==> src/rtl/alu_seq_pkg.sv <==
// alu_seq_pkg: opcode and state encodings plus instruction-word field positions.
// Latency: n/a (types and constants only).
// Backpressure: n/a.
package alu_seq_pkg;

  typedef enum logic [3:0] {
    OP_MOVF = 4'h0,
    OP_AND  = 4'h1,
    OP_ADD  = 4'h2,
    OP_SUB  = 4'h3,
    OP_IOR  = 4'h4,
    OP_INC  = 4'h5,
    OP_DEC  = 4'h6,
    OP_XOR  = 4'h7,
    OP_NOP  = 4'h8,
    OP_COM  = 4'h9,
    OP_RLF  = 4'hA,
    OP_RRF  = 4'hB,
    OP_BCF  = 4'hC,
    OP_BSF  = 4'hD,
    OP_SWAP = 4'hE,
    OP_ILL  = 4'hF
  } op_e;

  typedef enum logic [1:0] {
    S_IDLE = 2'd0,
    S_READ = 2'd1,
    S_EXEC = 2'd2,
    S_WB   = 2'd3
  } state_e;

  // instr_word field positions
  localparam int OP_MSB   = 15;
  localparam int OP_LSB   = 12;
  localparam int BIT_MSB  = 11;
  localparam int BIT_LSB  = 9;
  localparam int D_POS    = 8;
  localparam int ADDR_MSB = 7;
  localparam int ADDR_LSB = 0;

endpackage

==> src/rtl/alu_seq_decode.sv <==
// alu_seq_decode: classifies an opcode (operand read needed, carry update, nop, illegal).
// Latency: purely combinational.
// Backpressure: none.
module alu_seq_decode
  import alu_seq_pkg::*;
(
  input  logic [3:0] op,
  output logic       needs_read,
  output logic       updates_carry,
  output logic       is_nop,
  output logic       illegal
);

  // nop and illegal skip the operand read and never touch W, flags or the register file
  always_comb begin
    is_nop        = (op == OP_NOP);
    illegal       = (op == OP_ILL);
    needs_read    = !((op == OP_NOP) || (op == OP_ILL));
    updates_carry = 1'b0;
    case (op)
      OP_ADD, OP_SUB, OP_INC, OP_DEC: updates_carry = 1'b1;
      default:                        updates_carry = 1'b0;
    endcase
  end

endmodule

==> src/rtl/alu_sequencer.sv <==
// alu_sequencer: IDLE/READ/EXEC/WB sequencer driving an external 8-bit ALU and register file.
// Latency: accept at cycle 0, done at cycle 3 (nop/illegal at cycle 1).
// Backpressure: instr_ready only in IDLE, plus WB when ALU_SEQ_OVERLAP_EN is defined.
module alu_sequencer
  import alu_seq_pkg::*;
(
  input  logic        clk,
  input  logic        reset,
  input  logic        instr_valid,
  output logic        instr_ready,
  input  logic [15:0] instr_word,
  output logic [7:0]  rf_addr,
  output logic        rf_re,
  input  logic [7:0]  rf_rdata,
  output logic        rf_we,
  output logic [7:0]  rf_wdata,
  output logic [3:0]  alu_op,
  output logic [2:0]  alu_bit,
  output logic [7:0]  alu_a,
  output logic [7:0]  alu_b,
  input  logic [7:0]  alu_result,
  input  logic        alu_carry,
  output logic [7:0]  w_out,
  output logic        flag_z,
  output logic        flag_c,
  output logic        busy,
  output logic        done,
  output logic        err
);

  state_e      state;
  logic [3:0]  op_q;
  logic [2:0]  bit_q;
  logic        d_q;
  logic [7:0]  addr_q;
  logic        rd_q;
  logic        upd_c_q;
  logic [7:0]  opnd_q;
  logic [7:0]  res_q;
  logic        carry_q;

  logic        dec_needs_read;
  logic        dec_updates_carry;
  logic        dec_is_nop;
  logic        dec_illegal;
  logic        accept;

  // decode the incoming word so the accept cycle can pick READ or WB directly
  alu_seq_decode u_decode (
    .op            (instr_word[OP_MSB:OP_LSB]),
    .needs_read    (dec_needs_read),
    .updates_carry (dec_updates_carry),
    .is_nop        (dec_is_nop),
    .illegal       (dec_illegal)
  );

`ifdef ALU_SEQ_OVERLAP_EN
  // WB only consumes already-captured result/address, so the next word can be latched there
  assign instr_ready = (state == S_IDLE) || (state == S_WB);
`else
  assign instr_ready = (state == S_IDLE);
`endif

  assign accept   = instr_valid && instr_ready;
  assign busy     = (state != S_IDLE);
  assign rf_addr  = addr_q;
  assign rf_wdata = res_q;
  assign alu_a    = w_out;
  assign alu_op   = (state == S_IDLE) ? 4'(OP_NOP) : op_q;
  assign alu_bit  = bit_q;
  // read data only arrives during EXEC, so the ALU sees it directly then and the held copy afterwards
  assign alu_b    = (state == S_EXEC) ? rf_rdata : opnd_q;

  // sequencer FSM with registered strobes; an accept overrides the WB->IDLE return
  always_ff @(posedge clk or negedge reset) begin
    if (!reset) begin
      state   <= S_IDLE;
      op_q    <= 4'(OP_NOP);
      bit_q   <= 3'd0;
      d_q     <= 1'b0;
      addr_q  <= 8'h00;
      rd_q    <= 1'b0;
      upd_c_q <= 1'b0;
      opnd_q  <= 8'h00;
      res_q   <= 8'h00;
      carry_q <= 1'b0;
      w_out   <= 8'h00;
      flag_z  <= 1'b0;
      flag_c  <= 1'b0;
      rf_re   <= 1'b0;
      rf_we   <= 1'b0;
      done    <= 1'b0;
      err     <= 1'b0;
    end else begin
      rf_re <= 1'b0;
      rf_we <= 1'b0;
      done  <= 1'b0;
      err   <= 1'b0;
      case (state)
        S_IDLE: state <= S_IDLE;
        S_READ: state <= S_EXEC;
        S_EXEC: begin
          opnd_q  <= rf_rdata;
          res_q   <= alu_result;
          carry_q <= alu_carry;
          rf_we   <= d_q;
          done    <= 1'b1;
          state   <= S_WB;
        end
        S_WB: begin
          if (rd_q) begin
            if (!d_q) begin
              w_out <= res_q;
            end
            flag_z <= (res_q == 8'h00);
            if (upd_c_q) begin
              flag_c <= carry_q;
            end
          end
          state <= S_IDLE;
        end
        default: state <= S_IDLE;
      endcase

      if (accept) begin
        op_q    <= instr_word[OP_MSB:OP_LSB];
        bit_q   <= instr_word[BIT_MSB:BIT_LSB];
        d_q     <= instr_word[D_POS];
        addr_q  <= instr_word[ADDR_MSB:ADDR_LSB];
        rd_q    <= dec_needs_read;
        upd_c_q <= dec_updates_carry;
        if (dec_is_nop || dec_illegal) begin
          state <= S_WB;
          done  <= 1'b1;
          err   <= dec_illegal;
        end else begin
          state <= S_READ;
          rf_re <= 1'b1;
        end
      end
    end
  end

endmodule

==> config.mk <==
export PLATFORM = asap7
export DESIGN_NAME = alu_sequencer
export DESIGN_NICKNAME = d
export VERILOG_FILES = /design/src/rtl/alu_seq_pkg.sv /design/src/rtl/alu_seq_decode.sv /design/src/rtl/alu_sequencer.sv
export SDC_FILE = /design/constraint.sdc
export NUM_CORES = 1
export LEC_CHECK = 0
export ABC_AREA = 1
export BUFFER_PORTS_ARGS = -buffer_cell BUFx2_ASAP7_75t_R
export CORE_ASPECT_RATIO = 1.1
export CORE_MARGIN = 1.2
export CORE_UTILIZATION = 52
export CORNER = TC
export DETAILED_ROUTE_END_ITERATION = 8
export PLACE_DENSITY = 0.9
export SLEW_MARGIN = 20
export SYNTH_ARGS = -nofsm -noshare
export SYNTH_HDL_FRONTEND = slang
export SYNTH_SLANG_ARGS = --single-unit
==> constraint.sdc <==
# times in ps, capacitances in fF
create_clock -name clk -period 235 [get_ports clk]
set_input_delay 11.75 -clock clk [delete_from_list [all_inputs] [get_ports clk]]
set_output_delay 11.75 -clock clk [all_outputs]
set_load 5 [all_outputs]
==> results.json, run 1 <==
{
  "outcome": "finished, violations left",
  "violations": "setup timing",
  "viasPerCell": 5.63,
  "seq_area_frac_synth": 0.519,
  "dp_worst_setup_slack_ps": 8.11,
  "tritoncts": "built",
  "syn_area_um2": 37.2,
  "layout-drive-gt1-share": 0.480,
  "setup_viol": 26,
  "worstPathArrival_ps": 244,
  "clk_latency_ps": 58,
  "cts.htree.levels": 2,
  "drtPass1Iterations": 3,
  "die_w_um": 10.5,
  "m3WireLength_um": 512,
  "leakagePower_nw": 41.4,
  "fin_skew_ps": 6.55,
  "hold_class": "primary input to register",
  "antenna_left": 0,
  "period_share": 1.09,
  "drtIter0Drc": 48,
  "synthTopCellsByArea": "DFFASRHQNx1 52%, NAND2x1 11%, OAI21x1 9.1%",
  "fin_hold_ws_ps": 2.18,
  "finalSetupTns_ps": -199,
  "drc": 0,
  "fp-row-count": 32,
  "worstMarginPinSlew_ps": 103,
  "netlist_instances": 250,
  "final_hold_viol_count": 0,
  "port_buffers": 90,
  "vias": 3133,
  "dr_wl_m4_um": 108,
  "yosys.area.top_type": "DFFASRHQNx1",
  "mostFrequentLayoutCells": "170 x BUFx2, 51 x DFFASRHQNx1, 51 x TIEHIx1",
  "drt_wl_total_um": 947,
  "clkTransAtPathRegs_ps": 49,
  "layout_commonest_cell": "BUFx2",
  "wl_m2_um": 292,
  "fmax_mhz": 3910,
  "dp.cells": 443,
  "fin_crit_ps": 256,
  "synth_cell_types": 23,
  "grt_setup_unrepaired": "true",
  "crit_path_max_fanout": 5,
  "grt_max_degree": 26,
  "cts_root_buffer": "BUFx2",
  "grt_overflow": 0,
  "final_cells": 556,
  "initial_utilization": 0.539,
  "irDropWorstVdd_mv": 7.67,
  "drv_slew": 0,
  "async_flop_share": 1.00,
  "cap_violations": 0,
  "nNetsFinal": 527,
  "die_y_um": 11.3,
  "gp_congestion": 0.549,
  "hpwl_um": 598,
  "p_per_area_mw_per_mm2": 29900,
  "wl_per_cell_um": 1.70,
  "maxSlewHeadroom": 0.679,
  "first_global_vias": 3179,
  "synthFlopType": "DFFASRHQNx1",
  "cts_inserted_buffers": 5,
  "cts.sinks": 51,
  "syn_area_per_cell_um2": 0.149,
  "yosys.area.top_type_share": 0.519,
  "required_ps": 223,
  "fin_ws_ps": -20.8,
  "area_delta_synth_final_pct": 55.3,
  "io_pins": 91,
  "core_area_um2": 69.1,
  "start_kind": "register",
  "n_antenna_cell": 0,
  "cp-end-kind": "output pin",
  "ys_ff_latch": 51,
  "dieArea_um2": 118,
  "grt_pass1_wl_um": 1480,
  "cts_buffer_depth": 2,
  "yosys_warnings": 1,
  "criticalPathCategory": "register to output pin",
  "track_usage": 0.0970
}
registers in the layout, summed over array words and instances (netlist names):
signal    flops
alu_a         8
alu_bit       3
carry_q       1
d_q           1
done          1
err           1
flag_c        1
flag_z        1
op_q          4
opnd_q        8
rd_q          1
rf_addr       8
rf_re         1
rf_wdata      8
rf_we         1
state         2
upd_c_q       1
critical path, cell delays in order (launching register included):
cell and delay [ps]:
DFFASRHQNx1 77, INVx3 24, NAND2x2 19, NAND2x1 15, OA21x2 27, BUFx6f 21
Yosys cell counts, types with 2 or more instances:
master	number
DFFASRHQNx1	51
NAND2x1	48
BUFx2	15
INVx1	40
OAI21x1	29
OA21x2	8
BUFx3	2
AO21x1	9
BUFx6f	4
NOR2x1	12
NAND3x1	10
NAND2x2	2
AOI21x1	2
AND3x1	9
where the power goes:
| part | switching, mW | internal (mW) | total, mW |
|---|---|---|---|
| logic | 0.671 | 0.453 | 1.12 |
| clock network | 0.0846 | 0.0277 | 0.112 |
| registers | 0.0763 | 0.416 | 0.492 |
| total | 0.832 | 0.897 | 1.73 |
worst paths after layout:
check                                     from    endpoint  slack (ps)  cells past startpoint
worst max-delay path                  state[1]    alu_b[5]         -21                      5
worst min-delay path            instr_word[14]         err           2                      4
worst max register to register        state[0]    alu_a[6]          -3                      7
worst min register to register      rf_addr[5]  rf_addr[5]          55                      1
max in group asynchronous                reset     op_q[3]         188                      5
min in group asynchronous                reset    state[1]           9                      5
cell families (layout without fill, tap and decap cells):
group	Yosys count	after routing	synth area share
compound gates	48	48	0.140
xor+xnor	1	1	0.00431
buf+inv	62	251	0.0987
flops	51	51	0.519
other cells	1	51	0.00117
simple gates	87	90	0.236
repair_timing:
action,CTS,global route
resized for setup,30,36
endpoints found under the setup margin,15,37
setup buffers,5,4
pin swaps,3,25
gates cloned,3,5
hold endpoints to repair,91,3
hold buffers,85,3
layout make-up:
class                      instances  area, µm²
sequential                        51       19.3
timing repair buffer             202       16.8
multi-input combinational        139       15.2
fill                             265       11.2
tie                               51       2.23
tap                               64       1.87
inverter                          41       1.82
clock buffer                       5      0.365
clock inverter                     3      0.233
stage by stage:
step / power (mW) / cell area [µm²] / utilization
finish: 1.73 / 57.8 / 0.837
global route: 1.79 / 57.8 / 0.837
CTS: 1.63 / 55.3 / 0.801
detailed placement: 1.41 / 47.0 / 0.681
global placement: 1.40 / 47.0 / 0.681
floorplan: 1.21 / 39.4 / -
per-layer routing:
layer | track usage | share of wire | up-vias
M1 | - | - | 1191
M2 | 0.183 | 0.31 | 1657
M3 | 0.221 | 0.54 | 240
M4 | 0.0371 | 0.11 | 45
M5 | 0.0287 | 0.036 | 0
M6 | 0 | 0 | 0
M7 | 0 | 0 | -
Note: power is estimated with default switching activity, not from simulation.
==> run 2: changes to the inputs <==
--- a/config.mk
+++ b/config.mk
@@ -11,6 +11,7 @@
 export CORE_MARGIN = 1.2
 export CORE_UTILIZATION = 52
 export CORNER = TC
+export CTS_CLUSTER_SIZE = 40
 export DETAILED_ROUTE_END_ITERATION = 8
 export PLACE_DENSITY = 0.9
 export SLEW_MARGIN = 20
==> constraint.sdc (replaced) <==
# times in ps, capacitances in fF
create_clock -name clk -period 235 [get_ports clk]
set_input_delay 23.5 -clock clk [delete_from_list [all_inputs] [get_ports clk]]
set_output_delay 23.5 -clock clk [all_outputs]
set_load 5 [all_outputs]
==> results.json, run 2 (synthesis gave the netlist of run 1 again) <==
{
  "io_pins": 91,
  "n_antenna_cell": 0,
  "worstMarginPinSlew_ps": 101,
  "drc": 0,
  "nNetsFinal": 501,
  "fin_crit_ps": 264,
  "r2r_cells": 8,
  "wl_m2_um": 270,
  "dieArea_um2": 118,
  "drt_wl_total_um": 887,
  "cts.htree.levels": 2,
  "die_y_um": 11.3,
  "maxSlewHeadroom": 0.686,
  "clk_latency_ps": 57,
  "final_hold_viol_count": 0,
  "m3WireLength_um": 454,
  "r2r_start": "state[0]",
  "worst-path-buf-inv": 2,
  "track_usage": 0.0884,
  "period_share": 1.12,
  "layout_commonest_cell": "BUFx2",
  "worstPathArrival_ps": 241,
  "layout-drive-gt1-share": 0.467,
  "grt_setup_unrepaired": "true",
  "first_global_vias": 2884,
  "crit_start": "state[1]",
  "gp_congestion": 0.533,
  "drv_slew": 0,
  "dpl_cell_area_um2": 47.3,
  "irDropWorstVdd_mv": 7.50,
  "dr_wl_m4_um": 120,
  "final_area_um2": 56.2,
  "criticalPathCategory": "register to output pin",
  "fin_ws_ps": -29.3,
  "core_area_um2": 69.1,
  "cap_violations": 0,
  "worstPathCellList": "INVx3 > NAND2x2 > NAND2x1 > OA21x2 > BUFx6f",
  "clkTransAtPathRegs_ps": 44,
  "drtPass1Iterations": 2,
  "cts_buffer_depth": 2,
  "die_w_um": 10.5,
  "cts_inserted_buffers": 5,
  "area_delta_synth_final_pct": 50.9,
  "port_buffers": 90,
  "crit_path_max_fanout": 8,
  "finalSetupTns_ps": -430,
  "slowest_delay_ps": 76,
  "antenna_left": 0,
  "cts_root_buffer": "BUFx2",
  "dp.cells": 444,
  "drtIter0Drc": 39,
  "critPathTopFamily": "flip-flops",
  "hpwl_um": 580,
  "grt_overflow": 0,
  "cpMaxStageDelayCell": "DFFASRHQNx1",
  "outcome": "finished, violations left",
  "start_kind": "register",
  "r2r_slack_ps": -13,
  "fin_skew_ps": 6.52,
  "vias": 3021,
  "viasPerCell": 5.71,
  "mostFrequentLayoutCells": "141 x BUFx2, 51 x DFFASRHQNx1, 51 x TIEHIx1",
  "final_cells": 529,
  "required_ps": 212,
  "wl_per_cell_um": 1.68,
  "setup_viol": 30,
  "initial_utilization": 0.539,
  "r2r_end": "rf_addr[7]",
  "finalPower_mw": 1.71,
  "grt_pass1_wl_um": 1330,
  "leakagePower_nw": 40.0,
  "fmax_mhz": 3780,
  "hold_class": "primary input to async pin",
  "cp-end-kind": "output pin",
  "dp_worst_setup_slack_ps": 11.0,
  "p_per_area_mw_per_mm2": 30400,
  "violations": "setup timing",
  "cts.sinks": 51,
  "fp-row-count": 32,
  "grt_max_degree": 20,
  "tritoncts": "built"
}
[run 2: final cells by class]
cell class / count / area, µm²
clock inverters: 1 / 0.0729
clock buffers: 6 / 0.437
flip-flops and latches: 51 / 19.3
tie cells: 51 / 2.23
fillers: 295 / 12.9
well taps: 64 / 1.87
inverters: 41 / 1.82
repair buffers: 175 / 14.7
multi-input cells: 140 / 15.8
[run 2: tightest hold or removal path: stages]
cell and delay, ps:
BUFx2 13, BUFx2 16, BUFx2 16, BUFx2 23
[run 2: timing repair]
action / 4_1_cts / 5_1_grt
gates cloned: 3 / 5
endpoints found under the setup margin: 14 / 44
endpoints found under the hold margin: 56 / 4
hold buffers: 54 / 4
pin swaps: 7 / 18
resized for setup: 40 / 32
setup buffers: 7 / 7
[run 2: routing by layer]
layer  share of wire  vias to the layer above  global-route usage
M4              0.14                       52              0.0412
M7                 0                        -                   0
M5             0.047                        0              0.0290
M2              0.30                     1585               0.174
M1                 -                     1139                   -
M3              0.51                      245               0.188
M6                 0                        0                   0
[run 2: worst max-delay path by stage]
| stage | slack [ps] | cells past startpoint | end |
|---|---|---|---|
| floorplan | 11 | 5 | opnd_q[7] |
| global placement | 14 | 4 | alu_b[1] |
| detailed placement | 11 | 4 | rf_wdata[6] |
| CTS | -29 | 5 | alu_b[4] |
| global route | -39 | 5 | alu_b[4] |
| finish | -29 | 5 | alu_b[4] |
[run 2: where the power goes]
part           leakage (nW)  internal, mW  switching [mW]
combinational          30.8         0.444           0.668
sequential             8.72         0.416          0.0770
clock                 0.486        0.0279          0.0770
total                  40.0         0.888           0.822
[run 2: metrics by stage]
stage | hold slack [ps] | utilization
2_1_floorplan | -3.17 | -
3_3_place_gp | 42.2 | 0.685
3_5_place_dp | 42.8 | 0.685
4_1_cts | 1.08 | 0.779
5_1_grt | 0.0194 | 0.814
6_report | 2.54 | 0.814
==> run 3: changes to the inputs <==
--- a/config.mk
+++ b/config.mk
@@ -5,11 +5,10 @@
 export SDC_FILE = /design/constraint.sdc
 export NUM_CORES = 1
 export LEC_CHECK = 0
-export ABC_AREA = 1
 export BUFFER_PORTS_ARGS = -buffer_cell BUFx2_ASAP7_75t_R
 export CORE_ASPECT_RATIO = 1.1
 export CORE_MARGIN = 1.2
-export CORE_UTILIZATION = 52
+export CORE_UTILIZATION = 51
 export CORNER = TC
 export CTS_CLUSTER_SIZE = 40
 export DETAILED_ROUTE_END_ITERATION = 8
==> results.json, run 3 <==
{
  "n_antenna_cell": 0,
  "async_flop_share": 1.00,
  "nNetsFinal": 478,
  "drtPass1Iterations": 4,
  "grt_pass1_wl_um": 1260,
  "cts.sinks": 51,
  "core_area_um2": 64.6,
  "fin_crit_ps": 264,
  "dieArea_um2": 111,
  "p_per_area_mw_per_mm2": 33400,
  "crit_path_max_fanout": 6,
  "grt_max_degree": 52,
  "dp.cells": 426,
  "gp_congestion": 0.567,
  "viasPerCell": 5.68,
  "first_global_vias": 2696,
  "yosys.area.top_type": "DFFASRHQNx1",
  "fmax_mhz": 3780,
  "hpwl_um": 554,
  "yosysMostFrequentCell": "DFFASRHQNx1",
  "wl_per_cell_um": 1.66,
  "mostFrequentLayoutCells": "127 x BUFx2, 51 x DFFASRHQNx1, 51 x TIEHIx1",
  "syn_area_um2": 33.8,
  "ys_ff_latch": 51,
  "drtIter0Drc": 44,
  "ys_top_cells_by_count": "51 x DFFASRHQNx1, 45 x INVx1, 43 x AO21x1",
  "port_buffers": 90,
  "track_usage": 0.0879,
  "seq_area_frac_synth": 0.572,
  "yosys_warnings": 1,
  "drv_slew": 0,
  "netlist_instances": 232,
  "irDropWorstVdd_mv": 6.97,
  "tritoncts": "built",
  "layout_commonest_cell": "BUFx2",
  "vias": 2866,
  "syn_area_per_cell_um2": 0.146,
  "clkTransAtPathRegs_ps": 46,
  "period_share": 1.13,
  "synth_cell_types": 24,
  "violations": "setup timing",
  "cp-end-kind": "output pin",
  "fp-row-count": 31,
  "required_ps": 212,
  "drt_wl_total_um": 836,
  "setup_viol": 23,
  "grt_overflow": 0,
  "finalSetupTns_ps": -364,
  "leakagePower_nw": 38.9,
  "die_y_um": 10.9,
  "clk_latency_ps": 58,
  "cts_buffer_depth": 2,
  "fin_skew_ps": 7.37,
  "yosys.area.top_type_share": 0.572,
  "layout-drive-gt1-share": 0.501,
  "synthTopCellsByArea": "DFFASRHQNx1 57%, AO21x1 11%, INVx1 5.8%",
  "fill_cells": 305,
  "cts.htree.levels": 2,
  "hold_class": "primary input to register",
  "final_cells": 505,
  "maxSlewHeadroom": 0.697,
  "io_pins": 91,
  "die_w_um": 10.2,
  "area_delta_synth_final_pct": 55.3,
  "worstMarginPinSlew_ps": 97.0,
  "criticalPathCategory": "register to output pin",
  "grt_setup_unrepaired": "true",
  "cap_violations": 0,
  "start_kind": "register",
  "cts_inserted_buffers": 5,
  "drc": 0,
  "antenna_left": 0,
  "initial_utilization": 0.523,
  "synthFlopType": "DFFASRHQNx1",
  "cts_root_buffer": "BUFx2",
  "worstPathArrival_ps": 241,
  "fin_ws_ps": -29.5,
  "outcome": "finished, violations left",
  "final_hold_viol_count": 0
}
## run 3: area by class of cell
type	instances	area (µm²)	share of cell area
flip-flops and latches	51	19.3	0.368
repair buffers	170	14.6	0.277
multi-input cells	118	11.9	0.226
tie cells	51	2.23	0.0425
inverters	45	2.03	0.0386
well taps	62	1.81	0.0344
clock buffers	8	0.714	0.0136
## run 3: routing by layer
metal	track usage	vias up	routed length, µm
M1	-	1088	-
M2	0.162	1504	250
M3	0.196	212	452
M4	0.0298	62	81
M5	0.0388	0	52
M6	0	0	0
M7	0	-	0
## run 3: timing repair
action	4_1_cts	5_1_grt
hold endpoints to repair	87	4
setup buffers	17	7
pin swaps	10	4
hold buffers	39	4
resized for setup	46	18
endpoints found under the setup margin	31	39
gates cloned	3	2
## run 3: report_power, final
group          total [mW]  internal (mW)  switching [mW]
logic                1.15          0.531           0.616
clock network       0.125         0.0479          0.0771
registers           0.485          0.425          0.0595
total                1.76           1.00           0.753
## run 3: cells by family after synthesis
family          Yosys count  synth area share
compound gates           63             0.174
xor+xnor                  1           0.00474
buf+inv                  64             0.103
flops                    51             0.572
other cells               1           0.00129
simple gates             52             0.146
## run 3: worst paths after layout
path / slack (ps) / end / start / cells past startpoint
max in group asynchronous: 178 / op_q[3] / reset / 4
min in group asynchronous: 4 / op_q[1] / reset / 4
setup / recovery: -29 / alu_op[3] / state[0] / 6
hold reg to reg: 58 / upd_c_q / upd_c_q / 1
hold / removal: 1 / op_q[3] / instr_word[15] / 3
setup reg to reg: -8 / state[1] / state[0] / 6
## run 3: worst max-delay path: stages, from the launching register on
cell	delay (ps)
DFFASRHQNx1	67
BUFx6f	24
BUFx6f	18
AND2x4	25
INVx4	10
NAND2x1	11
BUFx3	26
## run 3: through the flow
step | instance area (µm²) | util | hold slack (ps) | power [mW] | setup slack (ps)
after detailed placement | 43.9 | 0.680 | 49.7 | 1.40 | 3.09
final | 52.5 | 0.813 | 1.47 | 1.76 | -29.5
after global routing | 52.5 | 0.813 | 0.428 | 1.81 | -38.6
after CTS | 50.6 | 0.783 | 0.139 | 1.68 | -26.9
after floorplan | 36.0 | - | -3.17 | 1.19 | 4.20
after global placement | 43.9 | 0.680 | 48.7 | 1.39 | 5.00
